$ cat config.mk
export PLATFORM = asap7
export DESIGN_NAME = seg7_scan
export DESIGN_NICKNAME = d
export VERILOG_FILES = /design/src/rtl/seg7_scan.sv
export SDC_FILE = /design/constraint.sdc
export NUM_CORES = 1
export LEC_CHECK = 0
export BUFFER_PORTS_ARGS = -buffer_cell BUFx3_ASAP7_75t_R
export CAP_MARGIN = 15
export CORE_MARGIN = 1
export CORE_UTILIZATION = 50
export CORNER = WC
export DETAILED_ROUTE_END_ITERATION = 10
export PLACE_DENSITY_LB_ADDON = 0.1
export SLEW_MARGIN = 20
export SYNTH_ARGS = -nofsm -noshare
export SYNTH_HDL_FRONTEND = slang
export SYNTH_SLANG_ARGS = --single-unit
export TNS_END_PERCENT = 30
$ cat constraint.sdc
# times in ps, capacitances in fF
create_clock -name clk -period 1368 [get_ports clk]
set_input_delay 136.8 -clock clk [delete_from_list [all_inputs] [get_ports clk]]
set_output_delay 136.8 -clock clk [all_outputs]
set_load 1 [all_outputs]
$ cat src/rtl/seg7_scan.sv
// Multi-digit seven-segment scanner: latches an N-digit hex value and drives a
// time-multiplexed scan bus plus a parallel per-digit bus, with lz/blink/enable blanking.

module seg7_lane (
  input  logic [3:0] nib,
  input  logic       dp,
  input  logic       en,
  input  logic       blink,
  input  logic       ph,
  input  logic       lzs,
  output logic [7:0] glyph
);
  logic [6:0] dec;
  logic       blank;

  always_comb begin
    dec = 7'h7f;
    case (nib)
      4'h0: dec = 7'h40;  4'h1: dec = 7'h79;  4'h2: dec = 7'h24;  4'h3: dec = 7'h30;
      4'h4: dec = 7'h19;  4'h5: dec = 7'h12;  4'h6: dec = 7'h02;  4'h7: dec = 7'h78;
      4'h8: dec = 7'h00;  4'h9: dec = 7'h10;  4'ha: dec = 7'h08;  4'hb: dec = 7'h03;
      4'hc: dec = 7'h46;  4'hd: dec = 7'h21;  4'he: dec = 7'h06;  4'hf: dec = 7'h0e;
      default: dec = 7'h7f;
    endcase
  end

  // lz suppression kills only the glyph; the dp stays visible
  assign blank = !en || (blink && ph);
  assign glyph = {blank ? 1'b1 : ~dp, (blank || lzs) ? 7'h7f : dec};
endmodule

module seg7_scan #(
  parameter int NDIGITS      = 8,
  parameter int DIV          = 1000,
  parameter int BLANK        = 2,
  parameter int BLINK_FRAMES = 64
) (
  input  logic                   clk,
  input  logic                   rst,
  input  logic                   load,
  input  logic [4*NDIGITS-1:0]   value,
  input  logic [NDIGITS-1:0]     dp_in,
  input  logic [NDIGITS-1:0]     en_mask,
  input  logic [NDIGITS-1:0]     blink_mask,
  input  logic                   lz_en,
  output logic [NDIGITS-1:0]     an,
  output logic [6:0]             seg,
  output logic                   dp_n,
  output logic [8*NDIGITS-1:0]   seg_all,
  output logic                   frame_done
);
  localparam int DW = $clog2(DIV);
  localparam int IW = (NDIGITS > 1) ? $clog2(NDIGITS) : 1;
  localparam int BW = (BLINK_FRAMES > 1) ? $clog2(BLINK_FRAMES) : 1;

  logic [DW-1:0]          div_q, div_nx;
  logic [IW-1:0]          idx_q, idx_nx;
  logic [BW-1:0]          bcnt_q, bcnt_nx;
  logic                   ph_q, ph_nx;
  logic [4*NDIGITS-1:0]   pend_val, act_val, act_val_nx;
  logic [NDIGITS-1:0]     pend_dp, act_dp, act_dp_nx;
  logic                   tick, fend;
  logic [NDIGITS:0]       zab;
  logic [NDIGITS-1:0]     lzs;
  logic [NDIGITS-1:0][7:0] lane_glyph;

  assign tick = (div_q == DW'(DIV - 1));
  assign fend = tick && (idx_q == IW'(NDIGITS - 1));

  always_comb begin
    div_nx     = tick ? '0 : div_q + 1'b1;
    idx_nx     = idx_q;
    bcnt_nx    = bcnt_q;
    ph_nx      = ph_q;
    act_val_nx = act_val;
    act_dp_nx  = act_dp;
    if (tick) idx_nx = fend ? '0 : idx_q + 1'b1;
    if (fend) begin
      act_val_nx = load ? value : pend_val;
      act_dp_nx  = load ? dp_in : pend_dp;
      if (bcnt_q == BW'(BLINK_FRAMES - 1)) begin
        bcnt_nx = '0;
        ph_nx   = ~ph_q;
      end else begin
        bcnt_nx = bcnt_q + 1'b1;
      end
    end
  end

  // outputs are built from next-state so they line up with the counters
  assign zab[NDIGITS] = 1'b1;
  genvar i;
  generate
    for (i = 0; i < NDIGITS; i++) begin : g_lane
      assign zab[i] = zab[i+1] && (act_val_nx[4*i +: 4] == 4'h0);
      assign lzs[i] = (i != 0) && lz_en && zab[i];
      seg7_lane u_lane (
        .nib   (act_val_nx[4*i +: 4]),
        .dp    (act_dp_nx[i]),
        .en    (en_mask[i]),
        .blink (blink_mask[i]),
        .ph    (ph_nx),
        .lzs   (lzs[i]),
        .glyph (lane_glyph[i])
      );
    end
  endgenerate

  always_ff @(posedge clk or posedge rst) begin
    if (rst) begin
      div_q      <= '0;
      idx_q      <= '0;
      bcnt_q     <= '0;
      ph_q       <= 1'b0;
      pend_val   <= '0;
      pend_dp    <= '0;
      act_val    <= '0;
      act_dp     <= '0;
      an         <= '1;
      seg        <= 7'h7f;
      dp_n       <= 1'b1;
      seg_all    <= '1;
      frame_done <= 1'b0;
    end else begin
      div_q      <= div_nx;
      idx_q      <= idx_nx;
      bcnt_q     <= bcnt_nx;
      ph_q       <= ph_nx;
      act_val    <= act_val_nx;
      act_dp     <= act_dp_nx;
      if (load) begin
        pend_val <= value;
        pend_dp  <= dp_in;
      end
      an         <= (div_nx < DW'(BLANK)) ? '1 : ~(NDIGITS'(1) << idx_nx);
      seg        <= lane_glyph[idx_nx][6:0];
      dp_n       <= lane_glyph[idx_nx][7];
      seg_all    <= lane_glyph;
      frame_done <= fend;
    end
  end
endmodule
======== Word-level counts from Yosys, hierarchy flattened ========
Memories as Yosys holds them, arrays and structs flattened.
Index checks and enable logic that the tools add are counted.
word-level totals
  output and inout port bits .............. 81
  bits in latches ......................... 0
  word-level logic and storage cells ...... 121
  bits in read-only memories .............. 896
  bits in writable memories ............... 0
  memories kept ........................... 8
  input port bits ......................... 60
  flip-flop bits (word level) ............. 181
operators by class
  mux-type cells .......................... 29
  bitwise operators ....................... 10
  shift-type cells ........................ 1
  magnitude comparators ................... 2
  reductions and logical operators ........ 52
  $mul .................................... 0
  divide/modulo/power cells ............... 0
  add/subtract/negate cells ............... 3
  equal/unequal tests ..................... 3
memories
  memory           depth  width  rd ports  clocked after Yosys merged registers in  wr ports  line  RTL
  (no name shown)  16     7      1         0                                        0         18    case (nib)
  (no name shown)  16     7      1         0                                        0         18
  (no name shown)  16     7      1         0                                        0         18
  (no name shown)  16     7      1         0                                        0         18
  (no name shown)  16     7      1         0                                        0         18
  (no name shown)  16     7      1         0                                        0         18
  +2 memories      n/a    n/a    n/a       n/a                                      n/a       n/a
operators with widths
  cell                   number
  $mux 32                2
  $mux 7                 8
  $mux 8                 4
  $logic_not 4->1        7
  $bmux 8 s3             1
  $logic_and 1x1->1      22
  $logic_or 1x1->1       15
  $add 10x1->10 const B  1
  $eq 10x10->1 const B   1
  $lt 10x2->1 const B    1
  $mux 1                 10
  $mux 10                1
  $not 1->1              9
  $logic_not 1->1        8
  $not 8->8              1
  $shl 1x3->8 const A    1
  $add 6x1->6 const B    1
  $eq 6x6->1 const B     1
  $mux 3                 2
  $mux 6                 1
  $lt 3x4->1 const B     1
  $add 3x1->3 const B    1
  $eq 3x3->1 const B     1

======== Longest topological paths before layout ========
Gate-level depths: netlist of the first run.
  depth in word-level cells ............... 15
  mapped depth ............................ 15
  mapped depth without buffers ............ 11

======== Modules after synthesis ========
From an unflattened synthesis of the first run, not the netlist that was laid out.
second synthesis, totals
  cells, all modules ...................... 1,091
  area total of the unflattened synthesis .. 150.786 um2
by module, submodules not included
  module                            cells an instance  times used  area an instance (um2)  sequential area each (um2)
  seg7_scan                         758                1           117.981                 68.613
  seg7_lane (g_lane[1].u_lane ...)  41                 7           4.097                   0.000
  seg7_lane (g_lane[0].u_lane)      46                 1           4.126                   0.000

======== Worst setup path before layout of the first run ========
Ideal clock, no wire load.
  path type ............................... input -> register
  start point ............................. input port load
  end point ............................... register seg[2]
  path slack .............................. 643.4 ps
  required time ........................... 1,334.0 ps
  stages on the path ...................... 13
  arrival ................................. 690.6 ps
  path buffers ............................ 4
  setup time .............................. 34.0 ps
  cell sequence ........................... BUFx3 -> BUFx4f -> BUFx4f -> OA21x2 -> INVx1 -> OR4x1 -> AOI22x1 -> AND4x2 -> AND4x2 -> OR2x2 -> BUFx6f -> AO221x1 -> OA21x2
between the ends
  longest elaborated chain between the ends .. 14
  elaborated cells on any way between the ends .. 47
  those cells by class .................... mux: 12; reduce/logical: 27; memory: 8
RTL lines
  what                             line  RTL
  from (decl)                      40    input logic load,
  $mux 32 (*)                      n/a
  $mux 32 (*)                      78    if (fend) begin
  $logic_not 4->1                  95    assign zab[i] = zab[i+1] && (act_val_nx[4*i +: 4] == 4'h0);
  $logic_and 1x1->1 (6 in series)  95
  $logic_and 1x1->1                96    assign lzs[i] = (i != 0) && lz_en && zab[i];
  $logic_or 1x1->1                 29    assign glyph = {blank ? 1'b1 : ~dp, (blank || lzs) ? 7'h7f : dec};
  $mux 7 (*)                       29
  net g_lane[1].u_lane.glyph[2]    11    output logic [7:0] glyph
  $bmux 8 s3 (*)                   136   seg <= lane_glyph[idx_nx][6:0];
  $mux 8 (*)                       n/a
  to (signal assigned)             136
  to (decl)                        47    output logic [6:0] seg,
Mark *: on every way through the listed nets, which the timed path passes. The rest lies on a longest branch. The select of a mux whose other input is x is not followed.
A chain may end at the register's enable or synchronous reset.

======== Worst setup path in the final report of the first run ========
  start point ............................. register div_q[0]
  end point ............................... register seg[0]
between the ends
  elaborated cells on any way between the ends .. 67
  those cells by class .................... eq/ne: 1; mux: 14; reduce/logical: 44; memory: 8
RTL lines
  what                    line  RTL
  from (decl)             56    logic [DW-1:0] div_q, div_nx;
  from (signal assigned)  125   div_q <= div_nx;
  $eq 10x10->1            67    assign tick = (div_q == DW'(DIV - 1));
  $logic_and 1x1->1       68    assign fend = tick && (idx_q == IW'(NDIGITS - 1));
  $mux 32                 78
  net act_val_nx[3]       60    logic [4*NDIGITS-1:0] pend_val, act_val, act_val_nx;
  $mem_v2 16x7            n/a
  $mux 7                  29
  $bmux 8 s3              136
  $mux 8                  n/a
The timed path passes the listed nets, and every way through them passes these cells. The select of a mux whose other input is x is not followed.

==> results of run 1 <==
## critical path: stages, from the launching register on
cell         delay, ps
DFFASRHQNx1        117
OR3x1               66
NOR2x2              71
NAND2x2            127
INVx2              112
BUFx2              102
AO21x1              73
INVx2               36
XNOR2x2             60
OR3x1               44
OA211x2             59
OA211x2             52
AOI22x1             23
## per-stage QoR
| step | util | hold slack, ps |
|---|---|---|
| after floorplan | - | 90.8 |
| after global placement | 0.559 | 94.4 |
| after detailed placement | 0.559 | 95.6 |
| after CTS | 0.576 | 17.6 |
| after global routing | 0.578 | 9.90 |
| final | 0.578 | 17.4 |
## cells in the mapped netlist (all sizes together)
cell type	count	share of area
MAJ	1	0.00084
OR2	34	0.019
OAI21	29	0.022
AOI211	6	0.0067
AO22	1	0.00084
TIEHI	1	0.00028
AO222	4	0.0045
INV	172	0.050
OR3	57	0.032
AND4	31	0.020
XNOR2	10	0.010
AO21	118	0.066
AOI21	13	0.0097
AO211	2	0.0030
AND2	42	0.023
OR4	20	0.013
OA33	2	0.0019
OA21	44	0.029
OR5	2	0.0015
OA211	15	0.011
AND3	53	0.030
AOI221	5	0.0065
XOR2	7	0.0072
AND5	1	0.0019
NOR3	3	0.0031
OA221	2	0.0030
NAND2	75	0.042
DFFASRHQN	181	0.44
AO31	5	0.0074
AO221	28	0.026
NAND3	5	0.0051
OA22	4	0.0037
BUF	95	0.052
AOI22	6	0.0056
AO33	1	0.00093
NOR2	69	0.039
AO32	4	0.0030
OA222	1	0.0011
## layer usage
layer  track usage  wire [µm]
M4          0.0284        470
M3           0.200       1610
M2           0.319       1540
M6               0          1
M7               0          0
M5          0.0251         90
## report_power, final
group / total [mW] / internal (mW) / switching, mW
logic: 0.0422 / 0.0178 / 0.0231
clock network: 0.0985 / 0.0493 / 0.0491
registers: 0.104 / 0.101 / 0.00261
total: 0.245 / 0.168 / 0.0748
## state kept, by name (all words and copies together), names as in the netlist
register	count
bcnt_q	6
div_q	10
pend_dp	8
frame_done	1
ph_q	1
act_val	32
seg_all	64
idx_q	3
pend_val	32
act_dp	8
seg	7
dp_n	1
an	8
## cell families (layout without fill, tap and decap cells)
logic type | count (synthesis) | after routing | share of synthesized area
AOI/OAI and AO/OA | 290 | 290 | 0.211
xor gates and xnor gates | 17 | 17 | 0.0174
adders and majority gates | 1 | 1 | 0.000838
buffers and inverters | 267 | 353 | 0.101
DFF | 181 | 181 | 0.438
other | 1 | 181 | 0.000279
and+or+nand+nor | 392 | 392 | 0.230
## worst max path at each step
stage	start	end	slack, ps	cells past startpoint
2_1_floorplan	rst	an[0]	571	1
4_1_cts	div_q[0]	seg[0]	379	12
6_report	div_q[0]	seg[0]	367	12
5_1_grt	div_q[0]	seg[0]	337	12
3_3_place_gp	div_q[0]	seg[0]	403	12
3_5_place_dp	div_q[0]	seg[0]	385	12
## layout make-up
class                      instances  area, µm²
fill                            1686        131
multi-input combinational        700       72.0
sequential                       181       68.6
timing repair buffer             150       13.5
tie                              181       7.92
inverter                         172       7.86
clock buffer                      20       3.82
tap                              130       3.79
clock inverter                    11       1.55
==> run summary, run 1 <==
Detail Placement HPWL: 2.79 mm
# DRC: 0
Post-layout worst setup margin: 367 ps
Slew @ Worst Pin: 237 ps
Worst setup SP type: flop
Hold buffer count at CTS: 0
Routability cong.: 0.642
Synth unique cells: 49
Setup repair bufs after CTS: 0
N_diodes: 0
TNS Setup: 0 ps
CTS tree: built
GRT Residual Overflow: 0
Vias in the first global route: 9,820
Drt total wl: 3.71 mm
Synth warn: 1
Worst slew margin: 0.260
Max VDD drop: 0.748 mV
Synth Cell Area: 157 µm²
Max Slew Vio Count: 0
Setup crit end kind: flop
Commonest cells after routing, fill and taps aside: DFFASRHQNx1 (181), TIEHIx1 (181), INVx1 (153), BUFx3 (140), AO21x1 (116)
Fin. Hold Viols: 0
Clock Pin Slew Worst Setup and Hold Paths: 27 ps
Data required, critical path: 1460 ps
Hold Crit Depth: 2
Gr usage total: 0.115
Die Ht: 19.7 µm
Root buf cell: BUFx4
Final Cell Area: 179 µm²
Total clock sinks: 181
Final setup viols: 0
PwrDens: 1370 nW/µm²
R2r endpoint: seg[0]
Status: complete, no violations
Area post-placement: 173 µm²
Synth Instances: 1,149
Via count: 11.6k
Final critical path time including I/O delays and setup: 1001 ps
Tot Pwr: 0.245 mW
Worst R2R Start: div_q[0]
# IOs: 141
IO buf count: 140
Initial DRC count: 381
Final Non-Filler Cells: 1,545
Post-layout net count: 1,463
Max Clk Rate: 999 MHz
Seq/Total Area, Yosys: 0.438
Core Area: 310 µm²
Synthesized flop and latch total: 181
First-pass GRT wire length: 5.60 mm
Crit Path Class: reg -> reg
RSZ-0062 raised after global routing: false
Largest net degree at the start of global routing: 69
Worst-path fanout max: 29
Routed WL per cell: 2.40 µm
Reg2Reg Setup Slack: 367 ps
CTS resizes: 0
Max Buffers Root-to-Sink: 2
Total CTS buffers: 17
Min-Delay Path Class: in -> reg
# Max-Cap Violations: 0
Via density: 7.50
Share of layout cells above drive strength 1: 0.271
Hold Path Sink: seg_all[39]
Initial DRT Pass Iterations: 5
Initial Util: 0.505
CP arrival: 1093 ps
Hold Startpoint: en_mask[4]
Horiz. Die Dim: 19.7 µm
Max Clock Skew: 10.8 ps
Antenna Nets Post-Route: 0
Area grow syn2layout: 14.4%
Die area: 388 µm²
Static Leakage: 1830 nW
Fin crit share: 0.731
Reg2Reg Depth: 12
Std cell rows: 65
Number of H-tree levels: 4
Placed Cells: 1,511
Mapped Avg Cell Area: 0.136 µm²
Skew-Pair Late Insertion Delay: 131 ps
Place WS: 385 ps
No activity file was read; power rests on OpenSTA's default activity.
==> run 2, diff against run 1 <==
- ABC_AREA: not set -> 1
- clock period: 1368 -> 985 ps (I/O delays scaled with it)
==> run 2 against run 1 <==
Via count decreased by 11%. Sequential share of layout area increased by 0.12 points. Non-clock buffer count increased by 32. Routed wire length decreased by 16%. Setup slack got worse by 240 ps. Clock power increased by 41%. Maximum frequency increased by 16%. Register-to-register slack got worse by 240 ps. Sequential cell count unchanged. Final cell count increased by 1.9%. Cell area decreased by 0.30%. Combinational power decreased by 20%. Largest cell class is now sequential cells.
==> run summary, run 2 <==
Antenna Nets Post-Route: 0 (unchanged)
Max FFs per register: 64 (unchanged)
CP top delay family: simple AND/OR/NAND/NOR gates
Mapped Avg Cell Area: 0.136 µm² (-0.44%)
Place WS: 130 ps (-255 ps)
Reg2Reg Setup Slack: 125 ps (-243 ps)
Drt total wl: 3.12 mm (-16%)
Slew @ Worst Pin: 222 ps (-14.6 ps)
Core Area: 301 µm² (-2.7%)
# Max-Cap Violations: 0 (unchanged)
Fin. Hold Viols: 0 (unchanged)
Largest Register: seg_all
Crit path largest cell delay: 117 ps (-10 ps)
Die Ht: 19.5 µm (-1.0%)
N_diodes: 0 (unchanged)
Total clock sinks: 181 (unchanged)
Net Sw Frac: 0.273 (-0.0324)
Max Slew Vio Count: 0 (unchanged)
Synth Cell Area: 153 µm² (-2.3%)
Cell taking the most area after synthesis: DFFASRHQNx1
Setup repair bufs after CTS: 0 (unchanged)
Skew-Pair Late Insertion Delay: 128 ps (-3 ps)
Clk network pwr share: 0.443 (+0.041)
Std cell rows: 64 (-1.5%)
First-pass GRT wire length: 4.85 mm (-13%)
Status: complete, no violations
Worst slew margin: 0.305 (+0.0457)
Final critical path time including I/O delays and setup: 860 ps (-140 ps)
Routed WL per cell: 1.98 µm (-18%)
Worst-path fanout max: 50 (+72%)
Seq/Total Area, Yosys: 0.448 (+0.0101)
Hold Path Sink: pend_val[14]
# DRC: 0 (unchanged)
Tot Pwr: 0.313 mW (+28%)
Gr usage total: 0.101 (-0.0148)
Area post-placement: 171 µm² (-1.2%)
Number of H-tree levels: 4 (unchanged)
Combinational share of power: 0.109 (-0.063)
Horiz. Die Dim: 19.5 µm (-1.0%)
Share of layout cells above drive strength 1: 0.246 (-0.0259)
Main area contributors after synthesis: DFFASRHQNx1 (45%), NAND2x1 (7.0%), AO21x1 (6.3%), NOR2x1 (6.1%), INVx1 (5.5%)
PwrDens: 1750 nW/µm² (+28%)
# IOs: 141 (unchanged)
Psw: 0.0854 mW (+14%)
Initial Util: 0.508 (+0.00249)
R2r endpoint: seg[4]
Area grow syn2layout: 16.7%
Vias in the first global route: 9,138 (-6.9%)
Cell Chain, Critical Path: NOR2x2 -> NAND2x2 -> NOR2x2 -> NAND2x2 -> NOR2x2 -> BUFx6f -> OAI21x1 -> NOR2x1 -> NAND2x1 -> NOR2x1 -> AOI21x1 -> NAND2x1 -> AOI21x1 -> AOI21x1
Hold Crit Depth: 2 (unchanged)
Crit Path Class: reg -> reg
Via density: 6.57 (-12%)
Data required, critical path: 1100 ps (-360 ps)
Total CTS buffers: 17 (unchanged)
Commonest non-fill, non-tap cell in the layout: INVx1
CP arrival: 975 ps (-118 ps)
Synth warn: 1 (unchanged)
Commonest cells after routing, fill and taps aside: INVx1 (191), DFFASRHQNx1 (181), TIEHIx1 (181), BUFx3 (139), NAND2x1 (122)
Post-layout net count: 1,493 (+2.1%)
Routability cong.: 0.572 (-11%)
RSZ-0062 raised after global routing: false
Largest net degree at the start of global routing: 71 (+2.9%)
Max Clk Rate: 1160 MHz (+16%)
Synth top cells by count: INVx1 (192), DFFASRHQNx1 (181), NAND2x1 (122)
Synth Instances: 1,128 (-1.8%)
Worst path bufs/invs: 1 (-2)
Max Clock Skew: 9.03 ps (-1.78 ps)
Max Buffers Root-to-Sink: 2 (unchanged)
Detail Placement HPWL: 2.38 mm (-14%)
Root buf cell: BUFx4
Hold Startpoint: value[14]
Synth Flop Type: DFFASRHQNx1
Worst R2R Start: div_q[5]
Post-layout worst setup margin: 125 ps (-243 ps)
Internal: 0.225 mW (+34%)
Layout Utilization: 0.593 (+0.0145)
Die area: 380 µm² (-2.0%)
Initial DRC count: 194 (-49%)
Worst setup SP type: flop
Fin crit share: 0.873 (+0.142)
IO buf count: 140 (unchanged)
Synth unique cells: 41 (-16%)
Fraction of registers with async set/reset: 1.00 (unchanged)
Largest registers: seg_all (64), act_val (32), pend_val (32)
Sequential share of power: 0.448 (+0.023)
CTS tree: built
Reg2Reg Depth: 14 (+2)
Min-Delay Path Class: in -> reg
TNS Setup: 0 ps (unchanged)
Final Cell Area: 179 µm² (-0.30%)
Final setup viols: 0 (unchanged)
Static Leakage: 1950 nW (+6.5%)
Max VDD drop: 0.927 mV (+24%)
Setup crit end kind: flop
Initial DRT Pass Iterations: 4 (-1)
Via count: 10.3k (-11%)
Synthesized flop and latch total: 181 (unchanged)
Most common cell in the netlist: INVx1
Synth top area share: 0.448 (+0.0101)
Clock Pin Slew Worst Setup and Hold Paths: 27 ps (about the same)
Slowest CP cell: DFFASRHQNx1
GRT Residual Overflow: 0 (unchanged)
==> run 2: cells by family (layout without fill, tap and decap cells) <==
family	count (synthesis)	after routing	share of synthesized area
xor+xnor	11	11	0.0115
buf+inv	286	424	0.107
flops	181	181	0.448
simple gates	368	368	0.239
other cells	1	181	0.000286
compound gates	281	281	0.194
==> run 2: cell type report <==
cell class	instances	area (µm²)
Inverter	210	9.61
Fill cell	1602	123
Sequential cell	181	68.6
Tie cell	181	7.92
Timing Repair Buffer	182	15.5
Tap cell	128	3.73
Clock inverter	9	0.816
Clock buffer	23	4.34
Multi-Input combinational cell	660	68.0
==> run 2: power groups by stage <==
stage	Sequential [mW]	Combinational (mW)	Clock, mW
after global routing	0.140	0.0361	0.146
after floorplan	0.144	0.0249	0
after CTS	0.140	0.0328	0.140
final	0.140	0.0339	0.139
after global placement	0.143	0.0320	0
after detailed placement	0.143	0.0320	0
==> run 2: worst max path at each step <==
stage / startpoint / end / cells past startpoint
floorplan: rst / an[0] / 1
global route: div_q[5] / seg[4] / 14
CTS: div_q[5] / seg[4] / 14
detailed placement: load / seg[4] / 13
global placement: load / seg[4] / 13
finish: div_q[5] / seg[4] / 14
==> run 2: repair_timing <==
action | CTS | global route
hold endpoints to repair | 12 | 24
resized for setup | 0 | 0
hold buffers | 12 | 22
==> run 2: metal layers <==
layer / vias to the layer above / wire (µm) / track usage / part of all wire
M1: 3911 / - / - / -
M2: 5708 / 1290 / 0.259 / 0.41
M3: 625 / 1420 / 0.181 / 0.46
M4: 97 / 319 / 0.0313 / 0.10
M5: 0 / 90 / 0.0259 / 0.029
M6: 0 / 0 / 0 / 0
M7: - / 0 / 0 / 0
==> run 2: metrics by stage <==
step | hold WS (ps) | cells
4_1_cts | 0.116 | 1552
3_5_place_dp | 89.7 | 1508
2_1_floorplan | 86.1 | 1308
3_3_place_gp | 88.7 | 1508
5_1_grt | 1.28 | 1574
6_report | 10.7 | 1574
==> run 3, diff against run 2 <==
==> constraint.sdc (replaced) <==
# times in ps, capacitances in fF
create_clock -name clk -period 985 [get_ports clk]
set_input_delay 49.25 -clock clk [delete_from_list [all_inputs] [get_ports clk]]
set_output_delay 49.25 -clock clk [all_outputs]
set_load 1 [all_outputs]
==> run 3 against run 2 <==
Via count grew 3.6%. Critical path depth is 1 higher. Utilization up 2.5 points. First-iteration DRC count decreased by 23%. Global-route usage up 0.59 points. Critical endpoint unchanged. Cell area is 4.2% higher. Combinational power increased by 17%. Setup slack got worse by 30 ps. Sequential share of layout area fell by 1.6 points. Routed wire length rose by 5.0%.
==> run summary, run 3 (same netlist as run 2, synthesis figures left out) <==
Status: complete, no violations
Max Buffers Root-to-Sink: 2 (unchanged)
WHS: 5.73 ps (-4.99 ps)
# DRC: 0 (unchanged)
Commonest cells after routing, fill and taps aside: INVx1 (191), DFFASRHQNx1 (181), TIEHIx1 (181), BUFx3 (141), BUFx2 (136)
Worst-path fanout max: 23 (-54%)
Initial Util: 0.508 (unchanged)
Crit Path Class: reg -> reg
Initial DRT Pass Iterations: 4 (unchanged)
Area grow syn2layout: 21.6%
Max Clock Skew: 10.1 ps (+1.07 ps)
Static Leakage: 2040 nW (+4.5%)
Layout Utilization: 0.617 (+0.0249)
Final critical path time including I/O delays and setup: 890 ps (+29.8 ps)
Number of H-tree levels: 4 (unchanged)
GRT Residual Overflow: 0 (unchanged)
Max Slew Vio Count: 0 (unchanged)
Final Cell Area: 186 µm² (+4.2%)
# Max-Cap Violations: 0 (unchanged)
Max VDD drop: 0.966 mV (+4.2%)
Largest net degree at the start of global routing: 76 (+7.0%)
Grt M2 use: 0.275 (+0.0156)
Detail Placement HPWL: 2.44 mm (+2.4%)
Fin. Hold Viols: 0 (unchanged)
GR Util M4: 0.0301 (-0.00123)
Max FFs per register: 64 (unchanged)
Std cell rows: 64 (unchanged)
Gr usage total: 0.106 (+0.00586)
Final setup viols: 0 (unchanged)
Skew-Pair Late Insertion Delay: 131 ps (+3 ps)
CTS tree: built
PwrDens: 1690 nW/µm² (-3.6%)
Slew @ Worst Pin: 227 ps (+4.88 ps)
Antenna Nets Post-Route: 0 (unchanged)
Area post-placement: 171 µm² (about the same)
N_diodes: 0 (unchanged)
Total CTS buffers: 17 (unchanged)
Worst R2R Start: div_q[5]
Setup repair bufs after CTS: 0 (unchanged)
Place WS: 110 ps (-19.7 ps)
Routability cong.: 0.560 (-2.1%)
GR Layer Usage M3: 0.194 (+0.0122)
Root buf cell: BUFx4
Share of layout cells above drive strength 1: 0.293 (+0.0479)
Via density: 6.41 (-2.5%)
Data required, critical path: 1081 ps (-19 ps)
Worst setup SP type: flop
CP arrival: 986 ps (+11 ps)
Reg2Reg Setup Slack: 95 ps (-30 ps)
Placed Cells: 1,508 (unchanged)
Critical Path End: seg[4]
Routed WL per cell: 1.96 µm (-1.2%)
Area of the multi-input gates: 68.0 µm² (unchanged)
Total clock sinks: 181 (unchanged)
TNS Setup: 0 ps (unchanged)
Largest Register: seg_all
Final Non-Filler Cells: 1,672 (+6.2%)
IO buf count: 140 (unchanged)
Setup crit end kind: flop
Hold Startpoint: value[3]
Post-layout worst setup margin: 95.0 ps (-29.8 ps)
Clock Pin Slew Worst Setup and Hold Paths: 27 ps (about the same)
Min-Delay Path Class: in -> reg
Grt peak-use layer: M2
First-pass GRT wire length: 5.12 mm (+5.5%)
Register Area: 68.6 µm² (unchanged)
Reg2Reg Depth: 15 (+1)
Tot Pwr: 0.314 mW (+0.47%)
Via count: 10.7k (+3.6%)
Critical path origin: div_q[5]
Drt total wl: 3.27 mm (+5.0%)
Commonest non-fill, non-tap cell in the layout: INVx1
# IOs: 141 (unchanged)
Initial DRC count: 150 (-23%)
Fin crit share: 0.904 (+0.0303)
Core Area: 301 µm² (unchanged)
RSZ-0062 raised after global routing: false
Post-layout net count: 1,591 (+6.6%)
Die Ht: 19.5 µm (unchanged)
Fillers: 1,636 (+2.1%)
Largest registers: seg_all (64), act_val (32), pend_val (32)
Max Clk Rate: 1120 MHz (-3.3%)
R2r endpoint: seg[4]
Die area: 380 µm² (unchanged)
Vias in the first global route: 9,600 (+5.1%)
Worst slew margin: 0.290 (-0.0153)
Horiz. Die Dim: 19.5 µm (unchanged)
[run 3: area by class of cell]
cell class	count	area share
clock buffer	20	0.0204
sequential	181	0.369
tie	181	0.0425
multi-input combinational	660	0.366
timing repair buffer	280	0.122
inverter	210	0.0516
tap	128	0.0201
clock inverter	12	0.00948
[run 3: report_power, final]
group	internal, mW	switching (mW)
Sequential	0.138	0.00200
Clock	0.0678	0.0667
Combinational	0.0170	0.0210
[run 3: what timing repair did]
| action | CTS | global route |
|---|---|---|
| hold endpoints to repair | 137 | 16 |
| hold buffers | 116 | 16 |
| resized for setup | 0 | 0 |
[run 3: how the worst min path moves through the flow]
stage	end	depth (start not counted)
2_1_floorplan	pend_dp[4]	1
3_3_place_gp	div_q[0]	0
3_5_place_dp	pend_dp[0]	2
4_1_cts	pend_val[24]	4
5_1_grt	pend_val[3]	4
6_report	pend_val[3]	4
[run 3: per-layer routing]
metal,wire (µm),up-vias
M1,-,4107
M2,1340,5891
M3,1510,621
M4,329,94
M5,92,0
M6,0,0
M7,0,-
[run 3: critical path, stage by stage (launching register included)]
cell	delay [ps]
DFFASRHQNx1	120
NOR2x2	39
NAND2x2	35
NOR2x2	24
NAND2x2	53
NOR2x2	103
BUFx3	82
NAND2x1	30
OAI21x1	50
INVx2	39
AND2x2	44
AND2x2	38
AOI21x1	75
NAND2x1	59
AOI21x1	28
AOI21x1	20
